Note: the PDK is modified. The flow below ran on IHP SG13G2 with a modified .lib file, in which the cells' delays, pin capacitances and power were randomly rescaled. The results are therefore not those of the original IHP SG13G2. The other PDK files (.lef, .gds, wire RC) are unchanged.

==> config.mk <==
export PLATFORM = ihp-sg13g2
export DESIGN_NAME = tetris_seq_ctrl
export DESIGN_NICKNAME = d
export VERILOG_FILES = /design/src/rtl/tetris_pkg.sv /design/src/rtl/btn_repeat.sv /design/src/rtl/tetris_seq_ctrl.sv
export SDC_FILE = /design/constraint.sdc
export NUM_CORES = 1
export LEC_CHECK = 0
export BUFFER_PORTS_ARGS = -buffer_cell sg13g2_buf_4
export CAP_MARGIN = 5
export CORE_ASPECT_RATIO = 2
export CORE_MARGIN = 20
export CORE_UTILIZATION = 30
export DETAILED_ROUTE_END_ITERATION = 12
export LIB_FILES = /design/modified/sg13g2_stdcell_typ_1p20V_25C.lib
export SLEW_MARGIN = 5
export SYNTH_ARGS = -nofsm -noshare
export SYNTH_HDL_FRONTEND = slang
export SYNTH_HIERARCHICAL = 1
export SYNTH_SLANG_ARGS = --single-unit
==> constraint.sdc <==
create_clock -name clk -period 2 [get_ports clk]
set_clock_uncertainty 0.05 [all_clocks]
set_input_delay 0.4 -clock clk [delete_from_list [all_inputs] [get_ports clk]]
set_output_delay 0.4 -clock clk [all_outputs]
set_load 0.02 [all_outputs]
==> src/rtl/tetris_pkg.sv <==
// Shared state encoding, default timing parameters and a counter-width helper
// for the Tetris sequencing controller.
package tetris_pkg;

   typedef enum logic [2:0] {
      ST_IDLE  = 3'd0,
      ST_SPAWN = 3'd1,
      ST_FALL  = 3'd2,
      ST_LOCK  = 3'd3,
      ST_CLEAR = 3'd4,
      ST_OVER  = 3'd5
   } state_e;

   localparam int unsigned GRAVITY_DIV_DEF = 25_000_000;
   localparam int unsigned REPEAT_DIV_DEF  = 10_000_000;
   localparam int unsigned LOCK_DELAY_DEF  = 2000;

   // Bits needed to hold any value in 0..n.
   function automatic int unsigned cnt_w(input int unsigned n);
      return (n < 2) ? 1 : $clog2(n + 1);
   endfunction

endpackage

==> src/rtl/btn_repeat.sv <==
// Rising-edge detect plus hold-to-repeat for one button; req_o is a
// same-cycle request that the controller registers into a move strobe.
module btn_repeat
   import tetris_pkg::*;
#(
   parameter int unsigned REPEAT_DIV = REPEAT_DIV_DEF
) (
   input  logic clk,
   input  logic reset,
   input  logic en_i,
   input  logic btn_i,
   output logic req_o
);

   localparam int unsigned RW = cnt_w(REPEAT_DIV);
   localparam logic [RW-1:0] RPT_MAX = RW'(REPEAT_DIV - 1);

   logic          prev_q;
   logic          armed_q, armed_d;
   logic [RW-1:0] cnt_q, cnt_d;
   logic          rise, rep;

   assign rise  = btn_i & ~prev_q;
   // Repeats only follow an edge seen while enabled, never a button already held on entry.
   assign rep   = btn_i & prev_q & armed_q & (cnt_q == RPT_MAX);
   assign req_o = en_i & (rise | rep);

   always_comb begin
      cnt_d   = '0;
      armed_d = 1'b0;
      if (en_i && btn_i) begin
         if (rise || rep) begin
            armed_d = 1'b1;
         end else if (armed_q) begin
            cnt_d   = cnt_q + RW'(1);
            armed_d = 1'b1;
         end
      end
   end

   always_ff @(posedge clk) begin
      if (reset) begin
         prev_q  <= 1'b0;
         armed_q <= 1'b0;
         cnt_q   <= '0;
      end else begin
         prev_q  <= btn_i;
         armed_q <= armed_d;
         cnt_q   <= cnt_d;
      end
   end

endmodule

==> src/rtl/tetris_seq_ctrl.sv <==
// Game sequencing FSM: spawn/fall/lock/clear flow, move arbitration,
// gravity timing and lock delay. All outputs are registered.
module tetris_seq_ctrl
   import tetris_pkg::*;
#(
   parameter int unsigned GRAVITY_DIV = GRAVITY_DIV_DEF,
   parameter int unsigned REPEAT_DIV  = REPEAT_DIV_DEF,
   parameter int unsigned LOCK_DELAY  = LOCK_DELAY_DEF
) (
   input  logic       clk,
   input  logic       reset,
   input  logic       start,
   input  logic       btn_left,
   input  logic       btn_right,
   input  logic       btn_up,
   input  logic       btn_down,
   input  logic       left_bound,
   input  logic       right_bound,
   input  logic       down_bound,
   input  logic       can_rotate,
   input  logic       clear_done,
   input  logic       spawn_blocked,
   output logic       mv_left,
   output logic       mv_right,
   output logic       mv_rotate,
   output logic       mv_down,
   output logic       lock_req,
   output logic       spawn_req,
   output logic       board_clear,
   output logic [2:0] state,
   output logic       game_over
);

   localparam int unsigned GW = cnt_w(GRAVITY_DIV);
   localparam int unsigned LW = cnt_w(LOCK_DELAY);
   localparam logic [GW-1:0] GRAV_MAX = GW'(GRAVITY_DIV - 1);
   localparam logic [LW-1:0] LOCK_MAX = LW'(LOCK_DELAY - 1);

   state_e        state_q, state_d;
   logic          spawn_wait_q, spawn_wait_d;
   logic [GW-1:0] grav_cnt_q, grav_cnt_d;
   logic          grav_pend_q, grav_pend_d;
   logic [LW-1:0] lock_cnt_q, lock_cnt_d;
   logic          mv_left_q, mv_right_q, mv_rotate_q, mv_down_q;
   logic          mv_left_d, mv_right_d, mv_rotate_d, mv_down_d;
   logic          lock_req_q, spawn_req_q, board_clear_q, game_over_q;
   logic          lock_req_d, spawn_req_d, board_clear_d, game_over_d;
   logic          req_left, req_right, req_up, req_down;
   logic          in_fall, lock_hit, grav_wrap;

   assign in_fall   = (state_q == ST_FALL);
   assign lock_hit  = in_fall & down_bound & (lock_cnt_q == LOCK_MAX);
   assign grav_wrap = (grav_cnt_q == GRAV_MAX);

   btn_repeat #(.REPEAT_DIV(REPEAT_DIV)) u_btn_left (
      .clk(clk), .reset(reset), .en_i(in_fall), .btn_i(btn_left), .req_o(req_left));
   btn_repeat #(.REPEAT_DIV(REPEAT_DIV)) u_btn_right (
      .clk(clk), .reset(reset), .en_i(in_fall), .btn_i(btn_right), .req_o(req_right));
   btn_repeat #(.REPEAT_DIV(REPEAT_DIV)) u_btn_up (
      .clk(clk), .reset(reset), .en_i(in_fall), .btn_i(btn_up), .req_o(req_up));
   btn_repeat #(.REPEAT_DIV(REPEAT_DIV)) u_btn_down (
      .clk(clk), .reset(reset), .en_i(in_fall), .btn_i(btn_down), .req_o(req_down));

   always_ff @(posedge clk) begin
      if (reset) begin
         state_q      <= ST_IDLE;
         spawn_wait_q <= 1'b0;
      end else begin
         state_q      <= state_d;
         spawn_wait_q <= spawn_wait_d;
      end
   end

   // SPAWN spends one cycle issuing spawn_req and one cycle sampling spawn_blocked.
   always_comb begin
      state_d      = state_q;
      spawn_wait_d = 1'b0;
      unique case (state_q)
         ST_IDLE:  if (start) state_d = ST_SPAWN;
         ST_SPAWN: begin
            if (spawn_wait_q) state_d = spawn_blocked ? ST_OVER : ST_FALL;
            else              spawn_wait_d = 1'b1;
         end
         ST_FALL:  if (lock_hit) state_d = ST_LOCK;
         ST_LOCK:  state_d = ST_CLEAR;
         ST_CLEAR: if (clear_done) state_d = ST_SPAWN;
         ST_OVER:  if (start) state_d = ST_SPAWN;
         default:  state_d = ST_IDLE;
      endcase
   end

   always_comb begin
      board_clear_d = start & ((state_q == ST_IDLE) | (state_q == ST_OVER));
      spawn_req_d   = (state_q == ST_SPAWN) & ~spawn_wait_q;
      lock_req_d    = lock_hit;
      game_over_d   = (state_d == ST_OVER);
      mv_rotate_d   = 1'b0;
      mv_left_d     = 1'b0;
      mv_right_d    = 1'b0;
      mv_down_d     = 1'b0;
      if (in_fall && !lock_hit) begin
         if (req_up && can_rotate)                    mv_rotate_d = 1'b1;
         else if (req_left && !left_bound)            mv_left_d   = 1'b1;
         else if (req_right && !right_bound)          mv_right_d  = 1'b1;
         else if ((req_down || grav_pend_q) && !down_bound) mv_down_d = 1'b1;
      end
      // Counters and pending gravity hold zero outside FALL, so each entry starts clean.
      grav_cnt_d  = '0;
      grav_pend_d = 1'b0;
      lock_cnt_d  = '0;
      if (in_fall && state_d == ST_FALL) begin
         grav_cnt_d  = grav_wrap ? '0 : grav_cnt_q + GW'(1);
         grav_pend_d = grav_wrap | (grav_pend_q & ~mv_down_d);
         lock_cnt_d  = down_bound ? lock_cnt_q + LW'(1) : '0;
      end
   end

   always_ff @(posedge clk) begin
      if (reset) begin
         grav_cnt_q    <= '0;
         grav_pend_q   <= 1'b0;
         lock_cnt_q    <= '0;
         mv_left_q     <= 1'b0;
         mv_right_q    <= 1'b0;
         mv_rotate_q   <= 1'b0;
         mv_down_q     <= 1'b0;
         lock_req_q    <= 1'b0;
         spawn_req_q   <= 1'b0;
         board_clear_q <= 1'b0;
         game_over_q   <= 1'b0;
      end else begin
         grav_cnt_q    <= grav_cnt_d;
         grav_pend_q   <= grav_pend_d;
         lock_cnt_q    <= lock_cnt_d;
         mv_left_q     <= mv_left_d;
         mv_right_q    <= mv_right_d;
         mv_rotate_q   <= mv_rotate_d;
         mv_down_q     <= mv_down_d;
         lock_req_q    <= lock_req_d;
         spawn_req_q   <= spawn_req_d;
         board_clear_q <= board_clear_d;
         game_over_q   <= game_over_d;
      end
   end

   assign mv_left     = mv_left_q;
   assign mv_right    = mv_right_q;
   assign mv_rotate   = mv_rotate_q;
   assign mv_down     = mv_down_q;
   assign lock_req    = lock_req_q;
   assign spawn_req   = spawn_req_q;
   assign board_clear = board_clear_q;
   assign game_over   = game_over_q;
   assign state       = state_q;

endmodule

==> ihp-sg13g2_excerpts/config.mk <==
# Excerpt of ihp-sg13g2/config.mk
# A value set with ?= is a default, which the design's own settings replace.
export DONT_USE_CELLS += \
sg13g2_lgcp_1 \
sg13g2_sighold \
sg13g2_slgcp_1 \
sg13g2_dfrbp_2
export MIN_ROUTING_LAYER    ?= Metal2
export MAX_ROUTING_LAYER    ?= Metal5
==> ihp-sg13g2_excerpts/tech.lef <==
# Excerpt of ihp-sg13g2/lef/sg13g2_tech.lef
LAYER Metal1
  TYPE ROUTING ;
  DIRECTION HORIZONTAL ;
  PITCH 0.42 ;
  WIDTH 0.16 ;
END Metal1
LAYER Metal2
  TYPE ROUTING ;
  DIRECTION VERTICAL ;
  PITCH 0.48 ;
  WIDTH 0.20 ;
END Metal2
LAYER Metal3
  TYPE ROUTING ;
  DIRECTION HORIZONTAL ;
  PITCH 0.42 ;
  WIDTH 0.20 ;
END Metal3
LAYER Metal4
  TYPE ROUTING ;
  DIRECTION VERTICAL ;
  PITCH 0.48 ;
  WIDTH 0.20 ;
END Metal4
LAYER Metal5
  TYPE ROUTING ;
  DIRECTION HORIZONTAL ;
  PITCH 0.42 ;
  WIDTH 0.20 ;
END Metal5
# Excerpt of ihp-sg13g2/lef/sg13g2_stdcell.lef
SITE CoreSite
  CLASS CORE ;
  SIZE 0.48 BY 3.78 ;
END CoreSite
==> ihp-sg13g2_excerpts/setRC.tcl <==
# Excerpt of ihp-sg13g2/setRC.tcl
# Resistance in kohm and capacitance in pF, per um of wire. Final timing uses extracted values instead.
set_layer_rc -layer Metal2 -resistance 2.53519E-03 -capacitance 1.69121E-04
set_layer_rc -layer Metal3 -resistance 1.54329E-03 -capacitance 1.82832E-04
set_layer_rc -layer Metal4 -resistance 6.31424E-04 -capacitance 1.66454E-04
set_layer_rc -layer Metal5 -resistance 6.84051E-04 -capacitance 8.57431E-05
set_wire_rc -signal -resistance 2.07259E-03 -capacitance 1.73072E-04
set_wire_rc -clock -resistance 2.48603E-03 -capacitance 1.44812E-04
==> ihp-sg13g2_excerpts/modified/cells.lib <==
/* modified .lib (not the original values) */
/* Excerpt of the modified library that the flow read. Cells: for some kinds of gate, the type with
   the most total area after synthesis of the first run. It also covers part of the worst setup path
   after layout of the first run. Some of that path's arcs have their delay table, with only the
   index points near the path's slews and loads. Further tables are examples, with their first few
   index points only. Everything else is left out. */
/* /design/modified/sg13g2_stdcell_typ_1p20V_25C.lib (modified) */
library (sg13g2_stdcell_typ_1p20V_25C) {
  delay_model : table_lookup;
  capacitive_load_unit (1,pf);
  leakage_power_unit : "1pW";
  time_unit : "1ns";
  voltage_unit : "1V";
  nom_voltage : 1.2;
  power_lut_template (POWER_7x7ds1) {
    variable_1 : input_transition_time;
    variable_2 : total_output_net_capacitance;
  }
  lu_table_template (TIMING_DELAY_7x7ds1) {
    variable_1 : input_net_transition;
    variable_2 : total_output_net_capacitance;
  }
  power_lut_template (passive_POWER_7x1ds1) {
    variable_1 : input_transition_time;
  }
  cell (sg13g2_a21oi_1) {
    area : 9.072;
    cell_leakage_power : 215.217;
    pin (Y) {
      direction : "output";
      function : "!((A1*A2)+B1)";
      timing () {
        related_pin : "A2";
        timing_sense : negative_unate;
        timing_type : combinational;
        cell_rise (TIMING_DELAY_7x7ds1) {
          index_1 ("0.0186, 0.0966, 0.174, 0.3294");
          index_2 ("0.001, 0.0234");
          values ( \
            "0.0780226, 0.26476", \
            "0.118037, 0.311885", \
            "0.142193, 0.351416", \
            "0.173751, 0.421111" \
          );
        }
      }
    }
    pin (A1) {
      direction : "input";
      capacitance : 0.00271253;
    }
    pin (A2) {
      direction : "input";
      capacitance : 0.00274454;
    }
    pin (B1) {
      direction : "input";
      capacitance : 0.00259046;
    }
  }
  cell (sg13g2_and3_1) {
    area : 12.7008;
    cell_leakage_power : 266.925;
    pin (X) {
      direction : "output";
      function : "(A*B*C)";
      timing () {
        related_pin : "A";
        timing_sense : positive_unate;
        timing_type : combinational;
        cell_rise (TIMING_DELAY_7x7ds1) {
          index_1 ("0.0186, 0.0966, 0.174");
          index_2 ("0.001, 0.0234");
          values ( \
            "0.0719203, 0.132406", \
            "0.09736, 0.158254", \
            "0.115879, 0.178002" \
          );
        }
      }
    }
    pin (A) {
      direction : "input";
      capacitance : 0.00243429;
    }
    pin (B) {
      direction : "input";
      capacitance : 0.00241383;
    }
    pin (C) {
      direction : "input";
      capacitance : 0.00242158;
    }
  }
  cell (sg13g2_buf_8) {
    area : 23.5872;
    cell_leakage_power : 852.009;
    pin (X) {
      direction : "output";
      function : "A";
      timing () {
        related_pin : "A";
        timing_sense : positive_unate;
        timing_type : combinational;
        cell_rise (TIMING_DELAY_7x7ds1) {
          index_1 ("0.0186, 0.0966");
          index_2 ("0.001, 0.1872");
          values ( \
            "0.0519595, 0.119701", \
            "0.087121, 0.155956" \
          );
        }
      }
    }
    pin (A) {
      direction : "input";
      capacitance : 0.00856578;
    }
  }
  cell (sg13g2_dfrbpq_1) {
    area : 48.9888;
    cell_leakage_power : 740.248;
    pin (Q) {
      direction : "output";
      function : "IQ";
      timing () {
        related_pin : "CLK";
        timing_sense : non_unate;
        timing_type : rising_edge;
        cell_fall (TIMING_DELAY_7x7ds1) {
          index_1 ("0.0186, 0.0966");
          index_2 ("0.0234, 0.039, 0.0648");
          values ( \
            "0.292765, 0.341223, 0.421203", \
            "0.345594, 0.394244, 0.474181" \
          );
        }
      }
    }
    pin (CLK) {
      direction : "input";
      capacitance : 0.00265889;
      internal_power () {
        rise_power (passive_POWER_7x1ds1) {
          index_1 ("0.0186, 0.0966");
          values ( \
            "0.0124829, 0.0120464" \
          );
        }
      }
    }
    pin (D) {
      direction : "input";
      capacitance : 0.00136284;
    }
    pin (RESET_B) {
      direction : "input";
      capacitance : 0.00488319;
    }
    ff (IQ,IQN) {
      clear : "RESET_B'";
      clocked_on : "CLK";
      next_state : "D";
    }
  }
  cell (sg13g2_inv_1) {
    area : 5.4432;
    cell_leakage_power : 115.926;
    pin (Y) {
      direction : "output";
      function : "!(A)";
      timing () {
        related_pin : "A";
        timing_sense : negative_unate;
        timing_type : combinational;
        cell_rise (TIMING_DELAY_7x7ds1) {
          index_1 ("0.0186, 0.0966");
          index_2 ("0.001, 0.0234");
          values ( \
            "0.0269398, 0.111215", \
            "0.0521818, 0.166866" \
          );
        }
      }
    }
    pin (A) {
      direction : "input";
      capacitance : 0.0030395;
    }
  }
  cell (sg13g2_mux2_1) {
    area : 18.144;
    cell_leakage_power : 440.947;
    pin (X) {
      direction : "output";
      function : "(!S*A0)+(S*A1)";
      timing () {
        related_pin : "A0";
        timing_sense : positive_unate;
        timing_type : combinational;
        cell_rise (TIMING_DELAY_7x7ds1) {
          index_1 ("0.0186, 0.0966");
          index_2 ("0.001, 0.0234");
          values ( \
            "0.0606548, 0.114873", \
            "0.08792, 0.142394" \
          );
        }
      }
    }
    pin (A0) {
      direction : "input";
      capacitance : 0.00297519;
    }
    pin (A1) {
      direction : "input";
      capacitance : 0.00308653;
    }
    pin (S) {
      direction : "input";
      capacitance : 0.00540383;
    }
  }
  cell (sg13g2_nand2_1) {
    area : 7.2576;
    pin (Y) {
      direction : "output";
      function : "!(A*B)";
      timing () {
        related_pin : "B";
        timing_sense : negative_unate;
        timing_type : combinational;
        cell_rise (TIMING_DELAY_7x7ds1) {
          index_1 ("0.0186, 0.0966, 0.174");
          index_2 ("0.001, 0.0234");
          values ( \
            "0.0217129, 0.0739943", \
            "0.042834, 0.109448", \
            "0.0540691, 0.137842" \
          );
        }
      }
    }
    pin (A) {
      direction : "input";
      capacitance : 0.00334768;
    }
    pin (B) {
      direction : "input";
      capacitance : 0.00345462;
    }
  }
  cell (sg13g2_nand2b_1) {
    area : 9.072;
    pin (Y) {
      direction : "output";
      function : "!(!A_N*B)";
      timing () {
        related_pin : "A_N";
        timing_sense : positive_unate;
        timing_type : combinational;
        cell_fall (TIMING_DELAY_7x7ds1) {
          index_1 ("0.0186, 0.0966, 0.174");
          index_2 ("0.001, 0.0234");
          values ( \
            "0.0513732, 0.130123", \
            "0.0777836, 0.157019", \
            "0.0941688, 0.173648" \
          );
        }
      }
      timing () {
        related_pin : "B";
        timing_sense : negative_unate;
        timing_type : combinational;
        cell_fall (TIMING_DELAY_7x7ds1) {
          index_1 ("0.0966, 0.174");
          index_2 ("0.001, 0.0234");
          values ( \
            "0.0501587, 0.137732", \
            "0.0618492, 0.163041" \
          );
        }
      }
    }
    pin (A_N) {
      direction : "input";
      capacitance : 0.00260093;
    }
    pin (B) {
      direction : "input";
      capacitance : 0.00350943;
    }
  }
  cell (sg13g2_nand4_1) {
    area : 10.8864;
    cell_leakage_power : 103.476;
    pin (Y) {
      direction : "output";
      function : "!(A*B*C*D)";
    }
    pin (A) {
      direction : "input";
      capacitance : 0.00333039;
    }
    pin (B) {
      direction : "input";
      capacitance : 0.00349199;
    }
    pin (C) {
      direction : "input";
      capacitance : 0.00351372;
    }
    pin (D) {
      direction : "input";
      capacitance : 0.00347923;
    }
  }
  cell (sg13g2_nor2_1) {
    area : 7.2576;
    cell_leakage_power : 88.7281;
    pin (Y) {
      direction : "output";
      function : "!(A+B)";
      internal_power () {
        related_pin : "B";
        rise_power (POWER_7x7ds1) {
          index_1 ("0.0186, 0.0966");
          index_2 ("0.001, 0.0234");
          values ( \
            "0.00139557, 0.0016566", \
            "0.00134345, 0.00149835" \
          );
        }
      }
    }
    pin (A) {
      direction : "input";
      capacitance : 0.00240214;
    }
    pin (B) {
      direction : "input";
      capacitance : 0.00230606;
    }
  }
  cell (sg13g2_nor4_1) {
    area : 10.8864;
    pin (Y) {
      direction : "output";
      function : "!(A+B+C+D)";
      timing () {
        related_pin : "C";
        timing_sense : negative_unate;
        timing_type : combinational;
        cell_rise (TIMING_DELAY_7x7ds1) {
          index_1 ("0.0186, 0.0966");
          index_2 ("0.001, 0.0234");
          values ( \
            "0.0741999, 0.277056", \
            "0.0923902, 0.296694" \
          );
        }
      }
    }
    pin (A) {
      direction : "input";
      capacitance : 0.00235953;
    }
    pin (B) {
      direction : "input";
      capacitance : 0.00237237;
    }
    pin (C) {
      direction : "input";
      capacitance : 0.00234814;
    }
    pin (D) {
      direction : "input";
      capacitance : 0.00223775;
    }
  }
  cell (sg13g2_o21ai_1) {
    area : 9.072;
    cell_leakage_power : 263.411;
    pin (Y) {
      direction : "output";
      function : "!((A1+A2)*B1)";
      timing () {
        related_pin : "A1";
        timing_sense : negative_unate;
        timing_type : combinational;
        cell_rise (TIMING_DELAY_7x7ds1) {
          index_1 ("0.0186, 0.0966, 0.174");
          index_2 ("0.001, 0.0234");
          values ( \
            "0.0942465, 0.315314", \
            "0.134441, 0.361005", \
            "0.160576, 0.400109" \
          );
        }
      }
    }
    pin (A1) {
      direction : "input";
      capacitance : 0.00377614;
    }
    pin (A2) {
      direction : "input";
      capacitance : 0.00374147;
    }
    pin (B1) {
      direction : "input";
      capacitance : 0.00359479;
    }
  }
  cell (sg13g2_or2_1) {
    area : 9.072;
    cell_leakage_power : 144.768;
    pin (X) {
      direction : "output";
      function : "(A+B)";
    }
    pin (A) {
      direction : "input";
      capacitance : 0.00281437;
    }
    pin (B) {
      direction : "input";
      capacitance : 0.00261872;
    }
  }
  cell (sg13g2_or4_1) {
    area : 14.5152;
    pin (X) {
      direction : "output";
      function : "(A+B+C+D)";
      timing () {
        related_pin : "A";
        timing_sense : positive_unate;
        timing_type : combinational;
        cell_fall (TIMING_DELAY_7x7ds1) {
          index_1 ("0.0186, 0.0966, 0.174");
          index_2 ("0.001, 0.0234, 0.039");
          values ( \
            "0.260855, 0.382609, 0.440097", \
            "0.297514, 0.419238, 0.477733", \
            "0.323959, 0.446559, 0.504561" \
          );
        }
      }
    }
    pin (A) {
      direction : "input";
      capacitance : 0.00295015;
    }
    pin (B) {
      direction : "input";
      capacitance : 0.00284675;
    }
    pin (C) {
      direction : "input";
      capacitance : 0.0028094;
    }
    pin (D) {
      direction : "input";
      capacitance : 0.00271581;
    }
  }
  cell (sg13g2_tiehi) {
    area : 7.2576;
    cell_leakage_power : 83.0345;
    pin (L_HI) {
      direction : "output";
      function : "1";
    }
  }
  cell (sg13g2_xor2_1) {
    area : 14.5152;
    cell_leakage_power : 336.367;
    pin (X) {
      direction : "output";
      function : "(A^B)";
      timing () {
        related_pin : "A";
        timing_sense : non_unate;
        timing_type : combinational;
        cell_rise (TIMING_DELAY_7x7ds1) {
          index_1 ("0.0186, 0.0966");
          index_2 ("0.001, 0.0234, 0.039");
          values ( \
            "0.0692969, 0.224987, 0.331619", \
            "0.103061, 0.264045, 0.371024" \
          );
        }
      }
      internal_power () {
        related_pin : "B";
        rise_power (POWER_7x7ds1) {
          index_1 ("0.0186, 0.0966, 0.174");
          index_2 ("0.001, 0.0234");
          values ( \
            "0.00608567, 0.00572708", \
            "0.00548886, 0.00544131", \
            "0.00535556, 0.0053737" \
          );
        }
      }
    }
    pin (A) {
      direction : "input";
      capacitance : 0.00511329;
    }
    pin (B) {
      direction : "input";
      capacitance : 0.00457069;
    }
  }
}
(results with the modified .lib)
# Yosys cells after proc, flatten, opt, wreduce, memory -nomap -nowiden
# Cells that the tools add are included.
dict set report totals {
  ff_bits 153
  input_bits 13
  wordCells 152
}
dict set report op_classes {
  n_addsub 6
  n_eq_ne 13
  n_mux 23
  bitwise_logic 49
  reduce_logical 36
}
# op n
set op_table {}
lappend op_table {{$add 24x1->24 const B} 4}
lappend op_table {{$eq 24x24->1 const B} 4}
lappend op_table {{$add 25x1->25 const B} 1}
lappend op_table {{$and 1x1->1} 25}
lappend op_table {{$eq 25x25->1 const B} 1}
lappend op_table {{$reduce_or 4->1} 5}
lappend op_table {{$not 1->1} 18}
lappend op_table {{$mux 1} 17}
lappend op_table {{$reduce_or 2->1} 8}
lappend op_table {{$mux 3} 5}
lappend op_table {{$pmux 3 s5} 1}
lappend op_table {{$add 11x1->11 const B} 1}
lappend op_table {{$eq 11x11->1 const B} 1}
lappend op_table {{$logic_and 1x1->1} 10}
lappend op_table {{$eq 3x2->1 const B} 3}
lappend op_table {{$eq 3x3->1 const B} 3}
lappend op_table {{$reduce_or 3->1} 3}
lappend op_table {{$or 1x1->1} 6}
lappend op_table {{$logic_or 1x1->1} 5}
lappend op_table {{$logic_not 1->1} 4}
lappend op_table {{$eq 3x1->1 const B} 1}
lappend op_table {{$logic_not 3->1} 1}

# Logic depth before layout (Yosys ltp)
# Gate-level depths: netlist of the first run.
dict set report depth {
  depth_word 15
  mapped_depth 10
  mapped_depth_nobuf 10
}

# Modules after synthesis
# The synthesis of the first run kept the hierarchy.
# module instances cells_each area_per_inst_um2 seq_area_each_um2
set modules_own_cells {}
lappend modules_own_cells {btn_repeat 4 139 2422.2 1273.7}
lappend modules_own_cells {tetris_seq_ctrl 1 225 4243.8 2400.5}

# Worst setup path after synthesis of the first run
# No wires, ideal clock.
dict set report synth_path {
  path_type {register to register}
  from {register state_q[1], in the netlist state[1]}
  to {register u_btn_down.cnt_q[17]}
  setup_ns 0.167
  arrival_ns 1.290
  t_required_ns 1.783
  slack_ns 0.494
  stages_incl_launch_ff 8
  n_path_buf 1
  synth_period_minus_slack_ns 1.506
  cell_sequence {dfrbpq_1 -> nor2b_1 -> nand2_1 -> inv_1 -> nand4_1 -> nand2b_2 -> buf_2 -> nor2_1}
}
dict set report synth_between {
  elab_chain_len 4
}
# element line_no
set synth_lines {}
lappend synth_lines {{start, declared} tetris_seq_ctrl.sv:39} ;# state_e state_q, state_d;
lappend synth_lines {{start signal, assigned} tetris_seq_ctrl.sv:69} ;# state_q <= state_d;
lappend synth_lines {{$eq 3x2->1} tetris_seq_ctrl.sv:51} ;# assign in_fall = (state_q == ST_FALL);
lappend synth_lines {{named net in_fall} tetris_seq_ctrl.sv:49} ;# logic in_fall, lock_hit, grav_wrap;
lappend synth_lines {{$logic_and 1x1->1} btn_repeat.sv:31} ;# if (en_i && btn_i) begin
lappend synth_lines {{$not 1->1 (no line)} --}
lappend synth_lines {{$reduce_or 4->1 (no line)} --}
lappend synth_lines {{end signal, assigned} btn_repeat.sv:49} ;# cnt_q <= cnt_d;
lappend synth_lines {{end, declared} btn_repeat.sv:20} ;# logic [RW-1:0] cnt_q, cnt_d;
# The timed path passes the listed nets, and every way through them passes these cells.
# A chain may end at the register's enable or synchronous reset.

# Worst setup path after layout of the first run
dict set report layout_path {
  from {register u_btn_left.cnt_q[7]}
  to {register grav_pend_q}
}
dict set report layout_between {
  elab_chain_len 11
}
# element line_no
set layout_lines {}
lappend layout_lines {{start, declared} btn_repeat.sv:20}
lappend layout_lines {{start signal, assigned} btn_repeat.sv:49}
lappend layout_lines {{$eq 24x24->1} btn_repeat.sv:25} ;# assign rep = btn_i & prev_q & armed_q & (cnt_q == RPT_MAX);
lappend layout_lines {{$and 1x1->1} btn_repeat.sv:25}
lappend layout_lines {{$or 1x1->1} btn_repeat.sv:26} ;# assign req_o = en_i & (rise | rep);
lappend layout_lines {{$and 1x1->1} btn_repeat.sv:26}
lappend layout_lines {{named net req_left} tetris_seq_ctrl.sv:48} ;# logic req_left, req_right, req_up, req_down;
lappend layout_lines {{$logic_and 1x1->1} tetris_seq_ctrl.sv:103} ;# else if (req_left && !left_bound) mv_left_d = 1'b1;
lappend layout_lines {{$mux 1} tetris_seq_ctrl.sv:103}
lappend layout_lines {{$mux 1} tetris_seq_ctrl.sv:102} ;# if (req_up && can_rotate) mv_rotate_d = 1'b1;
lappend layout_lines {{$mux 1} tetris_seq_ctrl.sv:101} ;# if (in_fall && !lock_hit) begin
lappend layout_lines {{$not 1->1} tetris_seq_ctrl.sv:113} ;# grav_pend_d = grav_wrap | (grav_pend_q & ~mv_down_d);
lappend layout_lines {{$and 1x1->1} tetris_seq_ctrl.sv:113}
lappend layout_lines {{$or 1x1->1} tetris_seq_ctrl.sv:113}
lappend layout_lines {{end signal, assigned} tetris_seq_ctrl.sv:133} ;# grav_pend_q <= grav_pend_d;
lappend layout_lines {{end, declared} tetris_seq_ctrl.sv:42} ;# logic grav_pend_q, grav_pend_d;
# The timed path passes the listed nets, and every way through them passes these cells.

# Cells and area after synthesis of the first run, for the excerpt's cell types
# cell_type n area_um2
set synth_cells_by_type {}
lappend synth_cells_by_type {dfrbpq_1 153 7495.3}
lappend synth_cells_by_type {xor2_1 68 987.0}
lappend synth_cells_by_type {nor2_1 125 907.2}
lappend synth_cells_by_type {nand4_1 39 424.6}
lappend synth_cells_by_type {nand2_1 57 413.7}
lappend synth_cells_by_type {and3_1 25 317.5}
lappend synth_cells_by_type {nor4_1 26 283.0}
lappend synth_cells_by_type {a21oi_1 27 244.9}
lappend synth_cells_by_type {nand2b_1 26 235.9}
lappend synth_cells_by_type {or2_1 16 145.2}
lappend synth_cells_by_type {mux2_1 5 90.7}
lappend synth_cells_by_type {o21ai_1 8 72.6}
lappend synth_cells_by_type {buf_8 3 70.8}
lappend synth_cells_by_type {or4_1 4 58.1}
lappend synth_cells_by_type {inv_1 8 43.5}
lappend synth_cells_by_type {tiehi 5 36.3}
lappend synth_cells_by_type {{other types (15)} 186 2106.5}
lappend synth_cells_by_type {total 781 13932.7}

# Worst setup path after layout of the first run, arc by arc
# Extracted parasitics: loads include the wires, and delays are computed at the effective capacitance, not at the whole load.
dict set report layout_launch {
  path_type {register to register}
  launch_clock_arrival_ns 0.2643
}
# cell_type pins edge_in_out wire_delay_in_ns input_slew_ns output_load_pF arc_delay_ns
set layout_arcs {}
lappend layout_arcs {dfrbpq_1 {CLK to Q} {rise to fall} 0.0000 0.0182 0.0262 0.3010}
lappend layout_arcs {or4_1 {A to X} {fall to fall} 0.0004 0.1204 0.0033 0.3180}
lappend layout_arcs {nor4_1 {C to Y} {fall to rise} 0.0000 0.0599 0.0056 0.1253}
lappend layout_arcs {nand4_1 {C to Y} {rise to fall} 0.0000 0.1169 0.0163 0.1932}
lappend layout_arcs {a21oi_1 {A2 to Y} {fall to rise} 0.0003 0.1794 0.0058 0.1884}
lappend layout_arcs {nand2b_1 {B to Y} {rise to fall} 0.0000 0.1237 0.0166 0.1182}
lappend layout_arcs {nand2_1 {B to Y} {fall to rise} 0.0003 0.0949 0.0050 0.0544}
lappend layout_arcs {nor4_1 {B to Y} {rise to fall} 0.0000 0.0389 0.0056 0.0384}
lappend layout_arcs {nand2b_1 {A_N to Y} {fall to fall} 0.0000 0.0300 0.0035 0.0641}
lappend layout_arcs {a21oi_1 {A2 to Y} {fall to rise} 0.0000 0.0323 0.0023 0.0960}
dict set report layout_capture {
  arrival_ns 1.7624
  t_required_ns 2.0217
  slack_ns 0.2592
}

(results with the modified .lib)
==> impl_metrics.json, run 1 <==
{
  "slew_violations": 0,
  "peakVddDrop_mv": 9.41,
  "reg2reg_to": "grav_pend_q",
  "ys_dominant_reg_cell": "dfrbpq_1",
  "syn_avg_cell_area_sq_um": 17.8,
  "maxCapViolCount": 0,
  "hold_viol": 0,
  "pwr_density_cell_mw_per_mm2": 473,
  "synthSimpleGateAreaFrac_pct": 29.8,
  "grt_overflow": 0,
  "final_cell_mix": "dfrbpq_1, tiehi, nor2_1, xor2_1, nand2_1",
  "hold_path_class": "input port to flip-flop",
  "start_kind": "flip-flop",
  "grt_pass1_wl_mm": 35.2,
  "drive_gt1_share_pct": 9.76,
  "dr.pass1.iters": 4,
  "rows": 79,
  "yosysSeqAreaShare_pct": 53.8,
  "ff2ff_setup_slack_ps": 260,
  "path_cells": "or4_1 > nor4_1 > nand4_1 > a21oi_1 > nand2b_1 > nand2_1 > nor4_1 > nand2b_1 > a21oi_1",
  "critPathSlowestCell": "or4_1",
  "crit_arrival_ps": 1760,
  "cts_tree": "done",
  "diodes": 0,
  "track_usage_pct": 4.58,
  "crit_path_end_kind": "flip-flop",
  "wl_metal4_microns": 557,
  "routed_wl_mm": 21.6,
  "r2r-start": "u_btn_left/cnt_q[7]",
  "layout_min_cycle_time_ps": 1740,
  "final_cells": 1025,
  "synth-seq-cells": 153,
  "clk_pin_slew_ps": 20,
  "startpoint": "u_btn_left/cnt_q[7]",
  "synth_area_leader_cell": "dfrbpq_1",
  "crit_type": "flip-flop to flip-flop",
  "fin_nets": 1033,
  "finalSetupTns_ps": 0,
  "fin_util_pct": 38.9,
  "die_area_sq_mm": 0.0663,
  "io_buffers": 23,
  "start_util_pct": 30.7,
  "antenna_found_initial": 0,
  "slowest_delay_ps": 320,
  "failed_checks": "max-fanout violations",
  "ctsHoldBuffers": 0,
  "synth_comb_area_leader": "simple AND/OR/NAND/NOR gates",
  "slew_headroom_pct": 87.5,
  "tightest_slew_ps": 313,
  "antenna_left": 0,
  "crit_required_ps": 2020,
  "gp_congestion": 0.476,
  "place_hpwl_mm": 16.1,
  "wl_per_cell_microns": 21.0,
  "drc_errors": 0,
  "numCtsBuffers": 49,
  "vias": 5746,
  "taps": 0,
  "clkLatencyLatePin_ps": 270,
  "critPathCapture": "grav_pend_q",
  "reg2regPathDepth": 9,
  "metal3_length_mm": 7.64,
  "area_growth_syn_to_layout_pct": 27.0,
  "synth_area_sq_mm": 0.0139,
  "fanout_violations": 1,
  "h-tree-depth": 5,
  "via_per_inst": 5.61,
  "clock.fmax_ghz": 0.574,
  "drt_iter0_drc": 212,
  "postCtsSetupRepairBufs": 0,
  "metal2Wirelength_mm": 13.4,
  "critical_path.max_fanout": 6,
  "first_global_vias": 5616,
  "clk_path_buf_depth": 3,
  "coreArea_sq_mm": 0.0454,
  "root_buffer": "buf_16",
  "setup_violations": 0,
  "post-place-cells": 969,
  "yosysWarnings": 7,
  "io_pins": 24,
  "die_h_microns": 345,
  "netlist_instances": 781,
  "synth_mux_area_share_pct": 0.651,
  "leakagePower_nw": 2590,
  "clock-sinks": 153,
  "die_x_microns": 192,
  "yosysUniqueCellTypes": 31,
  "synth.area.top_cells": "dfrbpq_1, xor2_1, nor2_1",
  "status": "complete, but fails checks",
  "rsz0062_at_grt": "false",
  "fin_crit_sh_pct": 87.0,
  "cts_resized": 0,
  "synth_xor_area_share_pct": 11.5,
  "yosysTopAreaCellShare_pct": 53.8,
  "synth_compound_area_share_pct": 2.45,
  "grt_start_max_net_pins": 17
}
[layer usage]
layer	share of wire [%]	track usage (%)	vias up
Metal1	-	-	3137
Metal5	0	0	-
Metal2	62	13.3	2510
Metal3	35	5.85	99
Metal4	2.6	0	0
[layout make-up]
class	instances	area, sq um
clock buffer	56	2290
fill	2837	27700
inverter	8	43.5
multi-input combinational	600	6190
sequential	153	7500
tie	153	1110
timing repair buffer	55	568
[worst min-delay path by stage]
| stage | startpoint | to | slack, ps | depth (start not counted) |
|---|---|---|---|---|
| after floorplan | spawn_wait_q | spawn_req | 280 | 1 |
| after global placement | spawn_wait_q | spawn_req | 330 | 1 |
| after detailed placement | spawn_wait_q | spawn_wait_q | 330 | 1 |
| after CTS | btn_right | u_btn_right/prev_q | 220 | 2 |
| after global routing | btn_right | u_btn_right/prev_q | 210 | 2 |
| final | btn_right | u_btn_right/prev_q | 250 | 2 |
[registers in the layout (all words and copies together) (netlist names), 3 cells and up]
name and flops:
u_btn_down/cnt_q 24, lock_cnt_q 11, u_btn_left/cnt_q 24, grav_cnt_q 25, state 3, u_btn_right/cnt_q 24, u_btn_up/cnt_q 24
[cells in the mapped netlist (3+ instances only)]
master,n
xor2_1,68
nand3_1,40
nand2_1,57
or2_1,16
nor2_2,10
or3_1,4
dfrbpq_1,153
nand4_1,39
mux2_1,5
o21ai_1,8
buf_1,5
nor2_1,125
nand2b_2,5
inv_1,8
a21oi_1,27
xnor2_1,42
tiehi,5
nand2b_1,26
buf_2,7
and4_1,19
nor3_2,4
or4_1,4
nor3_1,12
and3_1,25
and2_1,18
buf_8,3
nor2b_1,17
nor4_1,26
[logic make-up (layout without fill, tap and decap cells)]
family	count (synthesis)	count (layout)
other	5	153
AO/OA/AOI/OAI	37	37
multiplexers	5	5
AND/OR/NAND/NOR	448	448
buffers and inverters	23	119
XOR/XNOR	110	110
flip-flops	153	153
[critical path: cells and delay by family (launching register included)]
family | cells | cell delay (ps)
AOI/OAI and AO/OA | 2 | 290
DFF | 1 | 300
and+or+nand+nor | 7 | 910
[per-stage QoR]
step,cell area (sq um),power (W),worst slack [ps],hold slack (ps)
after global routing,17700,0.00857,142,215
after CTS,17700,0.00841,229,219
after floorplan,15000,0.00478,494,279
after global placement,15400,0.00481,289,333
after detailed placement,15400,0.00481,254,328
final,17700,0.00837,259,255
[power by group]
part,switching [W],internal [W]
sequential,0.00000496,0.00471
clock,0.00123,0.00235
combinational,0.0000556,0.0000186
(Power assumes the default switching activity.)
==> run 2: changes to the inputs <==
--- a/config.mk
+++ b/config.mk
@@ -5,6 +5,7 @@
 export SDC_FILE = /design/constraint.sdc
 export NUM_CORES = 1
 export LEC_CHECK = 0
+export ABC_CLOCK_PERIOD_IN_PS = 2000
 export BUFFER_PORTS_ARGS = -buffer_cell sg13g2_buf_4
 export CAP_MARGIN = 5
 export CORE_ASPECT_RATIO = 2
==> constraint.sdc (replaced) <==
create_clock -name clk -period 2 [get_ports clk]
set_clock_uncertainty 0.05 [all_clocks]
set_input_delay 0.5 -clock clk [delete_from_list [all_inputs] [get_ports clk]]
set_output_delay 0.5 -clock clk [all_outputs]
set_load 0.02 [all_outputs]
(results with the modified .lib)
==> impl_metrics.json, run 2 (synthesized netlist as in run 1, its figures left out) <==
{
  "gp_congestion": 0.477,
  "cts_resized": 0,
  "first_global_vias": 5698,
  "die_h_microns": 345,
  "ctsHoldBuffers": 0,
  "multi_input_area_sq_mm": 0.00619,
  "path_cells": "or4_1 > nor4_1 > nand4_1 > a21oi_1 > nand2b_1 > nand2_1 > nor4_1 > nand2b_1 > a21oi_1",
  "pwr_density_cell_mw_per_mm2": 474,
  "via_per_inst": 5.61,
  "final_cell_mix": "dfrbpq_1, tiehi, nor2_1, xor2_1, nand2_1",
  "crit_type": "flip-flop to flip-flop",
  "slew_violations": 0,
  "root_buffer": "buf_16",
  "io_pins": 24,
  "critPathSlowestCell": "or4_1",
  "peakVddDrop_mv": 3.45,
  "clock.fmax_ghz": 0.581,
  "top_register": "grav_cnt_q",
  "critical_path.max_fanout": 6,
  "clkLatencyLatePin_ps": 260,
  "numCtsBuffers": 49,
  "slew_headroom_pct": 88.3,
  "finalSetupTns_ps": 0,
  "grt_pass1_wl_mm": 36.0,
  "rows": 79,
  "fin_nets": 1030,
  "setup_violations": 0,
  "start_kind": "flip-flop",
  "vias": 5734,
  "maxCapViolCount": 0,
  "drc_errors": 0,
  "hold_path_class": "flip-flop to flip-flop",
  "status": "complete, but fails checks",
  "start_util_pct": 30.7,
  "antenna_found_initial": 0,
  "drive_gt1_share_pct": 9.78,
  "taps": 0,
  "tightest_slew_ps": 292,
  "nFillCells": 2843,
  "slowest_delay_ps": 330,
  "dr.pass1.iters": 4,
  "h-tree-depth": 5,
  "dp_slack_ps": 295,
  "crit_required_ps": 2020,
  "finalWorstSetupSlack_ps": 279,
  "post-place-cells": 966,
  "critPathBufInv": 0,
  "ff2ff_setup_slack_ps": 280,
  "die_x_microns": 192,
  "postCtsSetupRepairBufs": 0,
  "area_growth_syn_to_layout_pct": 26.8,
  "wl_per_cell_microns": 21.7,
  "hold_viol": 0,
  "seq_area_sq_mm": 0.00750,
  "fanout_violations": 1,
  "diodes": 0,
  "layout_min_cycle_time_ps": 1720,
  "grt_start_max_net_pins": 17,
  "failed_checks": "max-fanout violations",
  "place_hpwl_mm": 16.5,
  "critical-path-top-delay-family": "simple AND/OR/NAND/NOR gates",
  "die_area_sq_mm": 0.0663,
  "final_cells": 1022,
  "crit_arrival_ps": 1740,
  "coreArea_sq_mm": 0.0454,
  "cts_tree": "done",
  "largest_reg_flops": 25,
  "drt_iter0_drc": 303,
  "clk_pin_slew_ps": 20,
  "io_buffers": 23,
  "track_usage_pct": 4.68,
  "clock-sinks": 153,
  "crit_path_end_kind": "flip-flop",
  "leakagePower_nw": 2600,
  "routed_wl_mm": 22.1,
  "fin_crit_sh_pct": 86.1,
  "rsz0062_at_grt": "false",
  "clk_path_buf_depth": 3,
  "antenna_left": 0,
  "grt_overflow": 0
}
==> run 2: cell types whose count changed in the layout (fill, tap and decap cells not counted) <==
cell   delta
buf_1     -3
==> run 2: worst paths after layout <==
check / cells past startpoint / from / endpoint
worst min register to register: 1 / spawn_wait_q / spawn_wait_q
worst max register to register: 9 / u_btn_left/cnt_q[7] / grav_pend_q
worst min-delay path: 1 / spawn_wait_q / spawn_wait_q
worst max-delay path: 9 / u_btn_left/cnt_q[7] / grav_pend_q
==> run 2: routing by layer <==
layer   track usage [%]  wire [microns]  share of wire, %  vias up
Metal5                0               0                 0        -
Metal4                0             657               3.0        0
Metal1                -               -                 -     3135
Metal2             13.7           13700                62     2487
Metal3             5.84            7820                35      112
==> run 2: cell type report <==
cell class	count	area share, %
Multi-Input combinational cell	600	35.0
Tie cell	153	6.28
Clock buffer	56	12.9
Timing Repair Buffer	52	3.09
Inverter	8	0.246
Sequential cell	153	42.4
==> run 2: stage by stage <==
stage          utilization, %  total power [W]  area (sq um)  hold slack [ps]
2_1_floorplan               -          0.00478         15000              279
6_report                 38.9          0.00837         17700              309
3_5_place_dp             33.9          0.00481         15400              301
3_3_place_gp             33.9          0.00481         15400              294
5_1_grt                  38.9          0.00857         17700              311
4_1_cts                  38.9          0.00842         17700              314
==> run 2: power by group <==
part | internal (W) | total (W) | switching, W
registers | 0.00471 | 0.00471 | 0.00000466
clock network | 0.00235 | 0.00358 | 0.00123
logic | 0.0000185 | 0.0000741 | 0.0000554
==> run 3: changes to the inputs <==
--- a/config.mk
+++ b/config.mk
@@ -13,6 +13,7 @@
 export CORE_UTILIZATION = 30
 export DETAILED_ROUTE_END_ITERATION = 12
 export LIB_FILES = /design/modified/sg13g2_stdcell_typ_1p20V_25C.lib
+export SETUP_SLACK_MARGIN = 0.3
 export SLEW_MARGIN = 5
 export SYNTH_ARGS = -nofsm -noshare
 export SYNTH_HDL_FRONTEND = slang
(results with the modified .lib)
==> impl_metrics.json, run 3 (synthesized netlist as in run 1, its figures left out) <==
{
  "status": "complete, but fails checks",
  "failed_checks": "max-fanout violations",
  "vias": 5766,
  "slew_violations": 0,
  "routed_wl_mm": 22.3,
  "crit_arrival_ps": 1650,
  "finalSetupTns_ps": 0,
  "min_from": "spawn_wait_q",
  "hold_depth": 1,
  "clk_pin_slew_ps": 20,
  "numCtsBuffers": 49,
  "grt_start_max_net_pins": 17,
  "start_kind": "flip-flop",
  "clock.fmax_ghz": 0.615,
  "fin_nets": 1039,
  "grt_pass1_wl_mm": 36.0,
  "multi_input_area_sq_mm": 0.00621,
  "die_h_microns": 345,
  "drt_iter0_drc": 323,
  "reg2reg_to": "grav_pend_q",
  "coreArea_sq_mm": 0.0454,
  "crit_type": "flip-flop to flip-flop",
  "ff2ff_setup_slack_ps": 370,
  "leakagePower_nw": 2590,
  "final_cell_mix": "tiehi, dfrbpq_1, nor2_1, xor2_1, nand2_1",
  "area_growth_syn_to_layout_pct": 27.7,
  "top_register": "grav_cnt_q",
  "drive_gt1_share_pct": 11.2,
  "die_area_sq_mm": 0.0663,
  "peakVddDrop_mv": 3.43,
  "rows": 79,
  "antenna_left": 0,
  "rsz0062_at_grt": "true",
  "start_util_pct": 30.7,
  "setup_violations": 0,
  "via_per_inst": 5.59,
  "clkLatencyLatePin_ps": 260,
  "critical_path.max_fanout": 6,
  "diodes": 0,
  "tightest_slew_ps": 292,
  "fin_crit_sh_pct": 81.3,
  "r2r-start": "u_btn_left/cnt_q[7]",
  "die_x_microns": 192,
  "dr.pass1.iters": 4,
  "maxCapViolCount": 0,
  "slew_headroom_pct": 88.3,
  "io_buffers": 23,
  "place_hpwl_mm": 16.5,
  "first_global_vias": 5698,
  "taps": 0,
  "track_usage_pct": 4.68,
  "seq_area_sq_mm": 0.00751,
  "h-tree-depth": 5,
  "fanout_violations": 1,
  "hold_viol": 0,
  "final_common_cell": "tiehi",
  "drc_errors": 0,
  "cts_tree": "done",
  "clock-sinks": 153,
  "gp_congestion": 0.477,
  "io_pins": 24,
  "largest_reg_flops": 25,
  "crit_required_ps": 2020,
  "antenna_found_initial": 0,
  "crit_path_end_kind": "flip-flop",
  "min_to": "spawn_wait_q",
  "pwr_density_cell_mw_per_mm2": 470,
  "clk_path_buf_depth": 3,
  "layout_min_cycle_time_ps": 1630,
  "grt_overflow": 0,
  "post-place-cells": 966,
  "nFillCells": 2831,
  "final_cells": 1031,
  "hold_path_class": "flip-flop to flip-flop",
  "root_buffer": "buf_16",
  "reg2regPathDepth": 9,
  "wl_per_cell_microns": 21.6
}
-- run 3: cell types whose count changed in the layout (fill, tap and decap cells not counted), sizes merged --
| cell | delta |
|---|---|
| buf | +9 |
-- run 3: where the power goes --
group	internal, W	total (W)	switching [W]
sequential	0.00471	0.00471	0.00000496
combinational	0.0000187	0.0000742	0.0000554
clock	0.00235	0.00358	0.00123
-- run 3: per-stage QoR --
step           instance area, sq um  total power [W]  setup WS, ps  utilization [%]  hold WS [ps]
6_report                      17800          0.00837           375             39.1           309
4_1_cts                       17700          0.00842           273             38.9           314
2_1_floorplan                 15000          0.00478           494                -           279
3_3_place_gp                  15400          0.00481           315             33.9           294
5_1_grt                       17800          0.00857           262             39.1           311
3_5_place_dp                  15400          0.00481           295             33.9           301
-- run 3: cell type report --
class,instances,share of cell area (%)
inverter,8,0.286
multi-input combinational,600,34.9
timing repair buffer,61,3.49
clock buffer,56,12.9
tie,153,6.24
sequential,153,42.2
-- run 3: worst max-delay path by stage --
stage | startpoint | end | slack, ps
2_1_floorplan | state[1] | u_btn_down/cnt_q[17] | 490
3_3_place_gp | u_btn_left/cnt_q[7] | grav_pend_q | 310
3_5_place_dp | state[2] | u_btn_down/cnt_q[21] | 300
4_1_cts | u_btn_left/cnt_q[7] | grav_pend_q | 270
5_1_grt | u_btn_left/cnt_q[7] | grav_pend_q | 260
6_report | u_btn_left/cnt_q[7] | grav_pend_q | 370
-- run 3: worst max-delay path: stages, from the launching register on --
cell and delay (ps):
dfrbpq_2 280, or4_1 310, nor4_1 120, nand4_1 180
a21oi_2 140, nand2b_1 100, nand2_1 50, nor4_1 40
nand2b_1 70, a21oi_1 90
-- run 3: per-layer routing --
layer / up-vias / GRT usage (%) / share of wire, % / wire length [microns]
Metal5: - / 0 / 0 / 0
Metal4: 0 / 0 / 2.7 / 594
Metal3: 95 / 5.84 / 35 / 7890
Metal2: 2514 / 13.7 / 62 / 13800
Metal1: 3157 / - / - / -
-- run 3: what timing repair did --
| action | CTS | global route |
|---|---|---|
| endpoints found under the setup margin | 4 | 55 |
| hold buffers | 0 | 0 |
| pin swaps | 1 | 9 |
| setup buffers | 0 | 9 |
| gates resized for setup | 1 | 13 |
